[config.mk]
export PLATFORM = ihp-sg13g2
export DESIGN_NAME = shiftreg_rx_flat
export DESIGN_NICKNAME = d
export VERILOG_FILES = /design/src/rtl/shiftreg_pkg.sv /design/src/rtl/shiftreg_rx_if.sv /design/src/rtl/shiftreg_rx_shifter.sv /design/src/rtl/shiftreg_rx.sv /design/src/flat_wrapper.sv
export SDC_FILE = /design/constraint.sdc
export NUM_CORES = 1
export LEC_CHECK = 0
export BUFFER_PORTS_ARGS = -buffer_cell sg13g2_buf_2
export CORE_AREA = 18 18 81 84
export DETAILED_ROUTE_END_ITERATION = 16
export DIE_AREA = 0 0 99 102
export MAX_ROUTING_LAYER = Metal4
export PLACE_DENSITY = 0.63
export SYNTH_ARGS = -nofsm -noshare
export SYNTH_HDL_FRONTEND = slang
export SYNTH_SLANG_ARGS = --single-unit
[constraint.sdc]
create_clock -name clk -period 2.45 [get_ports clk]
set_input_delay 0.245 -clock clk [delete_from_list [all_inputs] [get_ports clk]]
set_output_delay 0.245 -clock clk [all_outputs]
set_load 0.05 [all_outputs]
[src/rtl/shiftreg_pkg.sv]
// Types and constants shared by the shift-register link transmitter and receiver.
package shiftreg_pkg;

    localparam int SHIFTREG_WIDTH = 4;

    typedef enum logic [1:0] {
        RX_IDLE   = 2'd0,
        RX_SHIFT  = 2'd1,
        RX_PARITY = 2'd2
    } rx_state_e;

endpackage

[src/rtl/shiftreg_rx_if.sv]
// Serial line plus word handshake between the shift-register receiver and its
// line driver / consumer.
interface shiftreg_rx_if
    import shiftreg_pkg::*;
#(
    parameter int WIDTH = SHIFTREG_WIDTH
) ();

    logic             enable;
    logic             sync;
    logic             serial_in;
    logic [WIDTH-1:0] data_out;
    logic             data_valid;
    logic             data_ready;
    logic             overrun;
    logic             parity_err;

    modport master (
        output enable, sync, serial_in, data_ready,
        input  data_out, data_valid, overrun, parity_err
    );

    modport slave (
        input  enable, sync, serial_in, data_ready,
        output data_out, data_valid, overrun, parity_err
    );

endinterface

[src/rtl/shiftreg_rx_shifter.sv]
// MSB-first shift register with a saturating bit counter; word_o presents the
// word as it will look once the bit currently on bit_in is taken (or the held word when full).
module shiftreg_rx_shifter
    import shiftreg_pkg::*;
#(
    parameter int WIDTH = SHIFTREG_WIDTH,
    localparam int CW   = $clog2(WIDTH + 1)
) (
    input  logic             clk,
    input  logic             reset,
    input  logic             load,
    input  logic             shift,
    input  logic             bit_in,
    output logic [WIDTH-1:0] word_o,
    output logic             last_o,
    output logic             full_o
);

    logic [WIDTH-1:0] shreg_q, shreg_d;
    logic [CW-1:0]    cnt_q, cnt_d;

    always_comb begin
        shreg_d = shreg_q;
        cnt_d   = cnt_q;
        if (load) begin
            shreg_d = {{(WIDTH-1){1'b0}}, bit_in};
            cnt_d   = CW'(1);
        end else if (shift) begin
            shreg_d = {shreg_q[WIDTH-2:0], bit_in};
            cnt_d   = cnt_q + CW'(1);
        end
    end

    assign last_o = (cnt_q == CW'(WIDTH - 1));
    assign full_o = (cnt_q == CW'(WIDTH));
    assign word_o = full_o ? shreg_q : {shreg_q[WIDTH-2:0], bit_in};

    // Data register carries no reset; only the counter is control state.
    always_ff @(posedge clk) begin
        shreg_q <= shreg_d;
    end

    always_ff @(posedge clk or posedge reset) begin
        if (reset) begin
            cnt_q <= '0;
        end else begin
            cnt_q <= cnt_d;
        end
    end

endmodule

[src/rtl/shiftreg_rx.sv]
// Serial-in parallel-out receiver: frame FSM, word delivery with valid/ready
// handshake and sticky overrun. Optional even parity bit via SHIFTREG_RX_PARITY_EN.
module shiftreg_rx
    import shiftreg_pkg::*;
#(
    parameter int WIDTH = SHIFTREG_WIDTH
) (
    input  logic          clk,
    input  logic          reset,
    shiftreg_rx_if.slave  bus
);

    rx_state_e        state_q, state_d;
    logic [WIDTH-1:0] data_out_q, data_out_d;
    logic             data_valid_q, data_valid_d;
    logic             overrun_q, overrun_d;
    logic             parity_err_q, parity_err_d;

    logic             sh_load, sh_shift, sh_last, sh_full;
    logic             deliver, word_perr;
    logic [WIDTH-1:0] sh_word;

    shiftreg_rx_shifter #(.WIDTH(WIDTH)) u_shifter (
        .clk    (clk),
        .reset  (reset),
        .load   (sh_load),
        .shift  (sh_shift),
        .bit_in (bus.serial_in),
        .word_o (sh_word),
        .last_o (sh_last),
        .full_o (sh_full)
    );

    always_comb begin
        state_d   = state_q;
        sh_load   = 1'b0;
        sh_shift  = 1'b0;
        deliver   = 1'b0;
        word_perr = 1'b0;
        if (bus.enable) begin
            if (bus.sync) begin
                sh_load = 1'b1;
                state_d = RX_SHIFT;
            end else begin
                case (state_q)
                    RX_SHIFT: begin
                        sh_shift = !sh_full;
                        if (sh_last) begin
`ifdef SHIFTREG_RX_PARITY_EN
                            state_d = RX_PARITY;
`else
                            deliver = 1'b1;
                            state_d = RX_IDLE;
`endif
                        end
                    end
`ifdef SHIFTREG_RX_PARITY_EN
                    RX_PARITY: begin
                        // Counter is full here, so sh_word is the held data word.
                        deliver   = 1'b1;
                        word_perr = (^sh_word) ^ bus.serial_in;
                        state_d   = RX_IDLE;
                    end
`endif
                    default: ;
                endcase
            end
        end
    end

    always_comb begin
        data_out_d   = data_out_q;
        data_valid_d = data_valid_q;
        overrun_d    = overrun_q;
        parity_err_d = parity_err_q;
        if (deliver && (!data_valid_q || bus.data_ready)) begin
            data_out_d   = sh_word;
            parity_err_d = word_perr;
            data_valid_d = 1'b1;
        end else begin
            if (deliver) begin
                overrun_d = 1'b1;
            end
            if (bus.data_ready) begin
                data_valid_d = 1'b0;
            end
        end
    end

    always_ff @(posedge clk or posedge reset) begin
        if (reset) begin
            state_q      <= RX_IDLE;
            data_out_q   <= '0;
            data_valid_q <= 1'b0;
            overrun_q    <= 1'b0;
            parity_err_q <= 1'b0;
        end else begin
            state_q      <= state_d;
            data_out_q   <= data_out_d;
            data_valid_q <= data_valid_d;
            overrun_q    <= overrun_d;
            parity_err_q <= parity_err_d;
        end
    end

    assign bus.data_out   = data_out_q;
    assign bus.data_valid = data_valid_q;
    assign bus.overrun    = overrun_q;
    assign bus.parity_err = parity_err_q;

endmodule

[src/flat_wrapper.sv]
// flat-port wrapper written by rule: the top's interface ports become plain ports
module shiftreg_rx_flat import shiftreg_pkg::*;
#(
    parameter int WIDTH = SHIFTREG_WIDTH
)
  (clk, reset, bus_enable, bus_sync, bus_serial_in, bus_data_ready, bus_data_out, bus_data_valid, bus_overrun, bus_parity_err);
  shiftreg_rx_if #(.WIDTH(WIDTH)) bus_i ();
  input  logic clk;
  input  logic reset;
  input wire logic [$bits(bus_i.enable)-1:0] bus_enable;
  input wire logic [$bits(bus_i.sync)-1:0] bus_sync;
  input wire logic [$bits(bus_i.serial_in)-1:0] bus_serial_in;
  input wire logic [$bits(bus_i.data_ready)-1:0] bus_data_ready;
  output wire logic [$bits(bus_i.data_out)-1:0] bus_data_out;
  output wire logic [$bits(bus_i.data_valid)-1:0] bus_data_valid;
  output wire logic [$bits(bus_i.overrun)-1:0] bus_overrun;
  output wire logic [$bits(bus_i.parity_err)-1:0] bus_parity_err;
  assign bus_i.enable = bus_enable;
  assign bus_i.sync = bus_sync;
  assign bus_i.serial_in = bus_serial_in;
  assign bus_i.data_ready = bus_data_ready;
  assign bus_data_out = bus_i.data_out;
  assign bus_data_valid = bus_i.data_valid;
  assign bus_overrun = bus_i.overrun;
  assign bus_parity_err = bus_i.parity_err;
  shiftreg_rx #(.WIDTH(WIDTH)) u_core (.clk(clk), .reset(reset), .bus(bus_i));
endmodule
==> results.json, run 1 <==
{
  "root_buffer": "buf_2",
  "nets": 98,
  "ys_seq_area_frac": 0.529,
  "crit_path_start_kind": "register",
  "netlist_area_sq_um": 1300,
  "ios": 13,
  "crit_path_cell_trace": "and2_1 > nand4_1 > nor2b_2 > mux2_1",
  "fanout_violations": 0,
  "fin_tns_setup_ns": 0,
  "drtIter0Drc": 14,
  "area_growth_pct": 10.8,
  "place_congestion": 0.559,
  "diodes": 0,
  "cts_tree": "done",
  "p_int_mw": 0.528,
  "synthTopCellsByArea": "dfrbpq_1 (53%), mux2_1 (14%), o21ai_1 (4.2%)",
  "reg2reg_from": "u_core.u_shifter.cnt_q[0]",
  "syn-mean-instance-area_sq_um": 17.5,
  "clk_latency_ns": 0.18,
  "final_cell_area_sq_um": 1440,
  "die-area_sq_um": 10100,
  "port_buffers": 11,
  "final_layout_size_suffix_gt1_frac": 0.178,
  "seq_power_share": 0.610,
  "rsz0062_at_grt": "no",
  "vias": 506,
  "ys_types": 19,
  "ctsHtreeMaxLevel": 1,
  "clockPowerShare": 0.097,
  "synth_seq_cells": 14,
  "synth_top_area_share": 0.529,
  "routed_wl_microns": 1860,
  "critical_path_class": "reg2reg",
  "placed_cells": 87,
  "endpoint_kind": "register",
  "grt_max_degree": 9,
  "ant_nets": 0,
  "cp.required_ns": 2.53,
  "n_fill_cell": 270,
  "hold_path_startpoint": "bus_serial_in",
  "yosysWarningCount": 1,
  "run_status": "completed",
  "setup-violations-final": 0,
  "grt_usage": 0.0406,
  "slew_violations": 0,
  "fmax_ghz": 0.993,
  "peakVddDrop_mv": 1.25,
  "period_minus_slack_ns": 1.01,
  "postCtsResizedCells": 0,
  "postPlaceCellArea_sq_um": 1410,
  "final_cell_mix": "buf_2 (14), dfrbpq_1 (14), mux2_1 (10)",
  "worst_pin_slew_ns": 0.183,
  "grt_pass1_wl_microns": 3060,
  "cap_violations": 0,
  "slowest_stage": "dfrbpq_1",
  "fin_skew_ns": 0.00267,
  "final_cells": 90,
  "dpl_worst_slack_ns": 1.34,
  "leakagePower_nw": 164,
  "clock_path_buffers": 2,
  "grt_pass1_vias": 535,
  "swShare": 0.279,
  "grt_overflow": 0,
  "cp_max_fo": 6,
  "clkSinkCount": 14,
  "path_clk_slew_ns": 0.08,
  "via_per_inst": 5.62,
  "start_util": 0.324,
  "fin_crit_sh": 0.411,
  "num_rows": 17,
  "dieHeight_microns": 102,
  "drc_errors": 0,
  "firstDrtPassIters": 3,
  "hold_viol_final": 0,
  "cts_setup_buffers": 0,
  "cts_made_buffers": 3,
  "taps": 0,
  "combPwrFrac": 0.293,
  "netlist_instances": 74,
  "critical_path_arrival_ns": 1.08,
  "p_sw_mw": 0.204,
  "yosys.area.top_type": "dfrbpq_1",
  "antenna_found_initial": 0,
  "slew_headroom": 0.927,
  "fin_ws_ns": 1.44,
  "die-width_microns": 99,
  "holdBufCountCts": 0,
  "max_stage_delay_ns": 0.25,
  "wire_per_inst_microns": 20.7,
  "hpwl_microns": 1440,
  "crit_start": "u_core.u_shifter.cnt_q[0]",
  "powerDensity_nw_per_um2": 509,
  "hp-class": "in2reg",
  "coreArea_sq_um": 4010
}
-- metal layers --
metal | GRT usage | routed length, microns
Metal3 | 0.0416 | 816
Metal5 | - | 0
Metal2 | 0.0799 | 1040
Metal4 | 0 | 0
-- cell families (layout without fill, tap and decap cells) --
family	count (synthesis)	after routing	synth area share
DFF	14	14	0.529
and+or+nand+nor	20	20	0.138
other	2	5	0.0112
buffers and inverters	12	25	0.0560
AOI/OAI and AO/OA	16	16	0.126
muxes	10	10	0.140
-- synthesized netlist by cell type, drive strengths merged --
library cell	count
a21oi	3
mux2	10
tielo	1
a21o	3
nand2	4
a22oi	4
nand2b	2
buf	3
and2	3
nor2	5
nor2b	4
nand4	1
o21ai	6
dfrbpq	14
inv	9
tiehi	1
and4	1
-- area by class of cell --
type | count | area [sq um] | area share
multi-input cells | 46 | 524 | 0.365
flip-flops and latches | 14 | 686 | 0.477
repair buffers | 13 | 114 | 0.0795
tie cells | 5 | 36.3 | 0.0253
clock buffers | 3 | 27.2 | 0.0189
inverters | 9 | 49.0 | 0.0341
-- stage by stage --
stage / total power [mW] / hold slack [ns] / utilization
floorplan: 0.619 / 0.282 / -
global placement: 0.668 / 0.275 / 0.352
detailed placement: 0.671 / 0.274 / 0.352
CTS: 0.739 / 0.249 / 0.358
global route: 0.774 / 0.240 / 0.358
finish: 0.732 / 0.256 / 0.358
-- final timing paths --
kind / slack, ns / end / cells after the start
max: 1.44 / u_core.bus.data_out[0] / 4
min: 0.26 / u_core.u_shifter.shreg_q[0] / 2
max in group asynchronous: 1.86 / u_core.bus.data_out[3] / 3
max reg2reg: 1.44 / u_core.bus.data_out[0] / 4
min in group asynchronous: 0.36 / u_core.u_shifter.cnt_q[2] / 2
min reg2reg: 0.29 / u_core.bus.overrun / 2
-- power by group through the flow --
stage / combinational (mW) / clock [mW] / sequential, mW
after floorplan: 0.125 / 0 / 0.494
after global placement: 0.213 / 0 / 0.455
after detailed placement: 0.216 / 0 / 0.456
after CTS: 0.217 / 0.0739 / 0.448
after global routing: 0.238 / 0.0813 / 0.454
final: 0.215 / 0.0709 / 0.447
-- critical path, delay by kind of cell (launching register included) --
family	cells	cell delay, ns
simple gates	3	0.47
flops	1	0.25
mux	1	0.19
-- registers in the layout (all words and copies together), names as in the netlist --
name,count
u_core.bus.data_valid,1
u_core.bus.overrun,1
u_core.bus.data_out,4
u_core.u_shifter.cnt_q,3
u_core.state_q,1
u_core.u_shifter.shreg_q,4
Note: power is estimated with default switching activity, not from simulation.
==> inputs of run 2 (changes only) <==
==> constraint.sdc (replaced) <==
create_clock -name clk -period 1 [get_ports clk]
set_input_delay 0.1 -clock clk [delete_from_list [all_inputs] [get_ports clk]]
set_output_delay 0.1 -clock clk [all_outputs]
set_load 0.05 [all_outputs]
==> results.json, run 2 (synthesized netlist as in run 1, its figures left out) <==
{
  "coreArea_sq_um": 4010,
  "grt.busiest_layer": "Metal2",
  "reg2reg_from": "u_core.u_shifter.cnt_q[2]",
  "setup-violations-final": 0,
  "die-width_microns": 99,
  "crit_start": "u_core.u_shifter.cnt_q[2]",
  "use_metal2": 0.0719,
  "leakagePower_nw": 164,
  "slew_headroom": 0.936,
  "critical_path_class": "reg2reg",
  "antenna_found_initial": 0,
  "wire_per_inst_microns": 20.0,
  "clkSinkCount": 14,
  "hp-class": "in2reg",
  "fin_skew_ns": 0.00487,
  "hold_viol_final": 0,
  "cts_tree": "done",
  "grt_overflow": 0,
  "firstDrtPassIters": 4,
  "cts_made_buffers": 3,
  "hpwl_microns": 1460,
  "powerDensity_nw_per_um2": 1230,
  "crit_path_start_kind": "register",
  "die-area_sq_um": 10100,
  "period_minus_slack_ns": 0.917,
  "num_rows": 17,
  "clk_latency_ns": 0.17,
  "root_buffer": "buf_2",
  "grt_usage": 0.0393,
  "port_buffers": 11,
  "endpoint_kind": "register",
  "critical_path_arrival_ns": 0.98,
  "n_fill_cell": 267,
  "ctsHtreeMaxLevel": 1,
  "peakVddDrop_mv": 3.14,
  "ios": 13,
  "drtIter0Drc": 28,
  "nets": 100,
  "metal4_usage": 0,
  "drc_errors": 0,
  "place_congestion": 0.559,
  "fin_tns_setup_ns": 0,
  "fin_crit_sh": 0.917,
  "cap_violations": 0,
  "path_clk_slew_ns": 0.08,
  "grt_max_degree": 9,
  "fmax_ghz": 1.09,
  "routed_wl_microns": 1840,
  "hold_slack_ns": 0.119,
  "grt_pass1_vias": 537,
  "cp_max_fo": 6,
  "via_per_inst": 5.41,
  "grt_util_metal3": 0.0446,
  "cts_setup_buffers": 0,
  "dieHeight_microns": 102,
  "grt_pass1_wl_microns": 3070,
  "worst_pin_slew_ns": 0.160,
  "cp.required_ns": 1.07,
  "clock_path_buffers": 2,
  "slew_violations": 0,
  "postCtsResizedCells": 0,
  "rsz0062_at_grt": "no",
  "diodes": 0,
  "ant_nets": 0,
  "start_util": 0.324,
  "final_cell_mix": "buf_2 (15), dfrbpq_1 (12), mux2_1 (10)",
  "run_status": "completed",
  "final_layout_size_suffix_gt1_frac": 0.207,
  "taps": 0,
  "hold_path_startpoint": "bus_serial_in",
  "vias": 498,
  "final_common_cell": "buf_2",
  "area_growth_pct": 12.3,
  "fanout_violations": 0,
  "holdBufCountCts": 0
}
==> run 2: cell types whose count changed in the layout (fill, tap and decap cells not counted) <==
cell / before / now
dfrbpq_1: 14 / 12
buf_1: 2 / 3
buf_2: 14 / 15
dfrbpq_2: 0 / 2
==> run 2: layout make-up <==
type,instances,area [sq um],share of cell area
flip-flops and latches,14,689,0.473
multi-input cells,46,524,0.360
repair buffers,15,131,0.0897
inverters,9,49.0,0.0336
tie cells,5,36.3,0.0249
clock buffers,3,27.2,0.0187
==> run 2: power breakdown <==
part | switching (mW) | internal, mW | total, mW
logic | 0.288 | 0.237 | 0.525
registers | 0.0987 | 1.00 | 1.10
clock network | 0.108 | 0.0605 | 0.169
total | 0.495 | 1.30 | 1.80
==> run 2: through the flow <==
| step | total power [mW] | instances | utilization | instance area, sq um | setup WS (ns) |
|---|---|---|---|---|---|
| finish | 1.80 | 92 | 0.363 | 1460 | 0.0826 |
| floorplan | 1.52 | 77 | - | 1320 | 0.0764 |
| global route | 1.90 | 92 | 0.363 | 1460 | 0.00217 |
| CTS | 1.81 | 92 | 0.362 | 1450 | 0.0397 |
| global placement | 1.64 | 89 | 0.356 | 1430 | 0.0793 |
| detailed placement | 1.65 | 89 | 0.356 | 1430 | 0.0562 |
==> run 2: worst paths after layout <==
path | end | slack, ns | depth (start not counted)
min in group asynchronous | u_core.u_shifter.cnt_q[1] | 0.22 | 2
setup / recovery | u_core.bus.data_out[3] | 0.08 | 4
hold reg to reg | u_core.bus.overrun | 0.30 | 2
max in group asynchronous | u_core.bus.data_valid | 0.56 | 3
hold / removal | u_core.u_shifter.shreg_q[0] | 0.12 | 2
setup reg to reg | u_core.bus.data_out[3] | 0.08 | 4
==> run 2: routing by layer <==
layer   wire length [microns]  vias to the layer above
Metal1                      -                      289
Metal2                   1000                      209
Metal3                    834                        0
Metal4                      0                        0
Metal5                      0                        -
==> run 2: worst max-delay path, cell delays in order (launching register included) <==
cell	delay, ns
dfrbpq_1	0.24
nor2b_2	0.08
nand4_1	0.17
nor2b_2	0.14
mux2_1	0.18
==> inputs of run 3 (changes only) <==
--- a/config.mk
+++ b/config.mk
@@ -7,6 +7,7 @@
 export LEC_CHECK = 0
 export BUFFER_PORTS_ARGS = -buffer_cell sg13g2_buf_2
 export CORE_AREA = 18 18 81 84
+export CTS_BUF_LIST = sg13g2_buf_4 sg13g2_buf_8
 export DETAILED_ROUTE_END_ITERATION = 16
 export DIE_AREA = 0 0 99 102
 export MAX_ROUTING_LAYER = Metal4
==> results.json, run 3 (synthesized netlist as in run 1, its figures left out) <==
{
  "path_buf_inv": 0,
  "period_minus_slack_ns": 0.912,
  "grt_usage": 0.0393,
  "grt_overflow": 0,
  "worst_pin_slew_ns": 0.160,
  "wire_per_inst_microns": 20.0,
  "cts_setup_buffers": 0,
  "leakagePower_nw": 164,
  "hp-class": "in2reg",
  "path_clk_slew_ns": 0.05,
  "slowest_stage": "dfrbpq_1",
  "diodes": 0,
  "place_congestion": 0.559,
  "routed_wl_microns": 1840,
  "dieHeight_microns": 102,
  "rsz0062_at_grt": "no",
  "postCtsResizedCells": 0,
  "final_cell_mix": "buf_2 (12), dfrbpq_1 (12), mux2_1 (10)",
  "metal2_length_microns": 998,
  "clock_path_buffers": 2,
  "hold_slack_ns": 0.125,
  "hpwl_microns": 1460,
  "metal3_length_microns": 839,
  "cp.required_ns": 1.06,
  "cp_common_cell": "nor2b_2",
  "r2r_cells": 4,
  "port_buffers": 11,
  "fin_crit_sh": 0.912,
  "crit_path_cell_trace": "nor2b_2 > nand4_1 > nor2b_2 > mux2_1",
  "drc_errors": 0,
  "hold_path_startpoint": "bus_serial_in",
  "peakVddDrop_mv": 5.00,
  "holdBufCountCts": 0,
  "root_buffer": "buf_4",
  "fanout_violations": 0,
  "slew_headroom": 0.936,
  "power.total_mw": 1.86,
  "crit_start": "u_core.u_shifter.cnt_q[2]",
  "firstDrtPassIters": 2,
  "run_status": "completed",
  "vias": 501,
  "final_layout_size_suffix_gt1_frac": 0.207,
  "dpl_worst_slack_ns": 0.0562,
  "cts_tree": "done",
  "placed_cells": 89,
  "drtIter0Drc": 18,
  "taps": 0,
  "ios": 13,
  "start_util": 0.324,
  "critical_path_class": "reg2reg",
  "fin_ws_ns": 0.0880,
  "endpoint_kind": "register",
  "regToRegSetupSlack_ns": 0.09,
  "cp_top_family": "simple AND/OR/NAND/NOR gates",
  "fmax_ghz": 1.10,
  "setup-violations-final": 0,
  "cp_max_fo": 6,
  "critical_path_arrival_ns": 0.97,
  "via_per_inst": 5.45,
  "clkSinkCount": 14,
  "metal4_length_microns": 1,
  "hold_viol_final": 0,
  "final_cells": 92,
  "fin_skew_ns": 0.00298,
  "die-area_sq_um": 10100,
  "cts_made_buffers": 3,
  "cap_violations": 0,
  "num_rows": 17,
  "ant_nets": 0,
  "r2r-end": "u_core.bus.data_out[3]",
  "grt_max_degree": 9,
  "die-width_microns": 99,
  "reg2reg_from": "u_core.u_shifter.cnt_q[2]",
  "grt_pass1_vias": 537,
  "max_stage_delay_ns": 0.23,
  "grt_pass1_wl_microns": 3070,
  "powerDensity_nw_per_um2": 1260,
  "antenna_found_initial": 0,
  "coreArea_sq_um": 4010,
  "ctsHtreeMaxLevel": 1,
  "nets": 100,
  "hold_depth": 2,
  "slew_violations": 0,
  "area_growth_pct": 13.6,
  "fin_tns_setup_ns": 0,
  "crit_path_start_kind": "register",
  "whs_endpoint": "u_core.u_shifter.shreg_q[0]",
  "clk_latency_ns": 0.18
}
## run 3: cell count changes in the layout (fill, tap and decap cells not counted)
cell,before,now
buf_4,0,3
buf_2,15,12
## run 3: worst reg2reg max path, delay by kind of cell (launching register included)
kind	cells	stage delay (ns)
DFF	1	0.23
muxes	1	0.18
and+or+nand+nor	3	0.40
## run 3: layer usage
metal | up-vias | part of all wire | GRT usage
Metal4 | 0 | 0.00054 | 0
Metal1 | 289 | - | -
Metal3 | 2 | 0.46 | 0.0446
Metal2 | 210 | 0.54 | 0.0719
Metal5 | - | 0 | -
## run 3: stage by stage
| stage | utilization | cell area (sq um) |
|---|---|---|
| 6_report | 0.367 | 1470 |
| 5_1_grt | 0.367 | 1470 |
| 4_1_cts | 0.367 | 1470 |
| 3_5_place_dp | 0.356 | 1430 |
| 3_3_place_gp | 0.356 | 1430 |
| 2_1_floorplan | - | 1320 |
## run 3: worst max path at each step
stage | end | slack (ns) | cells past startpoint
finish | u_core.bus.data_out[3] | 0.09 | 4
global route | u_core.bus.data_out[2] | 0.01 | 4
global placement | u_core.bus.data_out[2] | 0.08 | 4
detailed placement | u_core.bus.data_out[1] | 0.06 | 4
floorplan | u_core.bus.data_out[0] | 0.08 | 4
CTS | u_core.bus.data_out[1] | 0.05 | 4
## run 3: layout make-up
cell class                      instances  area (sq um)
Clock buffer                            3          43.5
Fill cell                             265          2540
Inverter                                9          49.0
Multi-Input combinational cell         46           524
Sequential cell                        14           689
Tie cell                                5          36.3
Timing Repair Buffer                   15           131
## run 3: power by group
group | total (mW) | internal (mW) | switching, mW
clock | 0.223 | 0.111 | 0.112
combinational | 0.525 | 0.237 | 0.288
sequential | 1.11 | 1.01 | 0.0988
total | 1.86 | 1.36 | 0.499
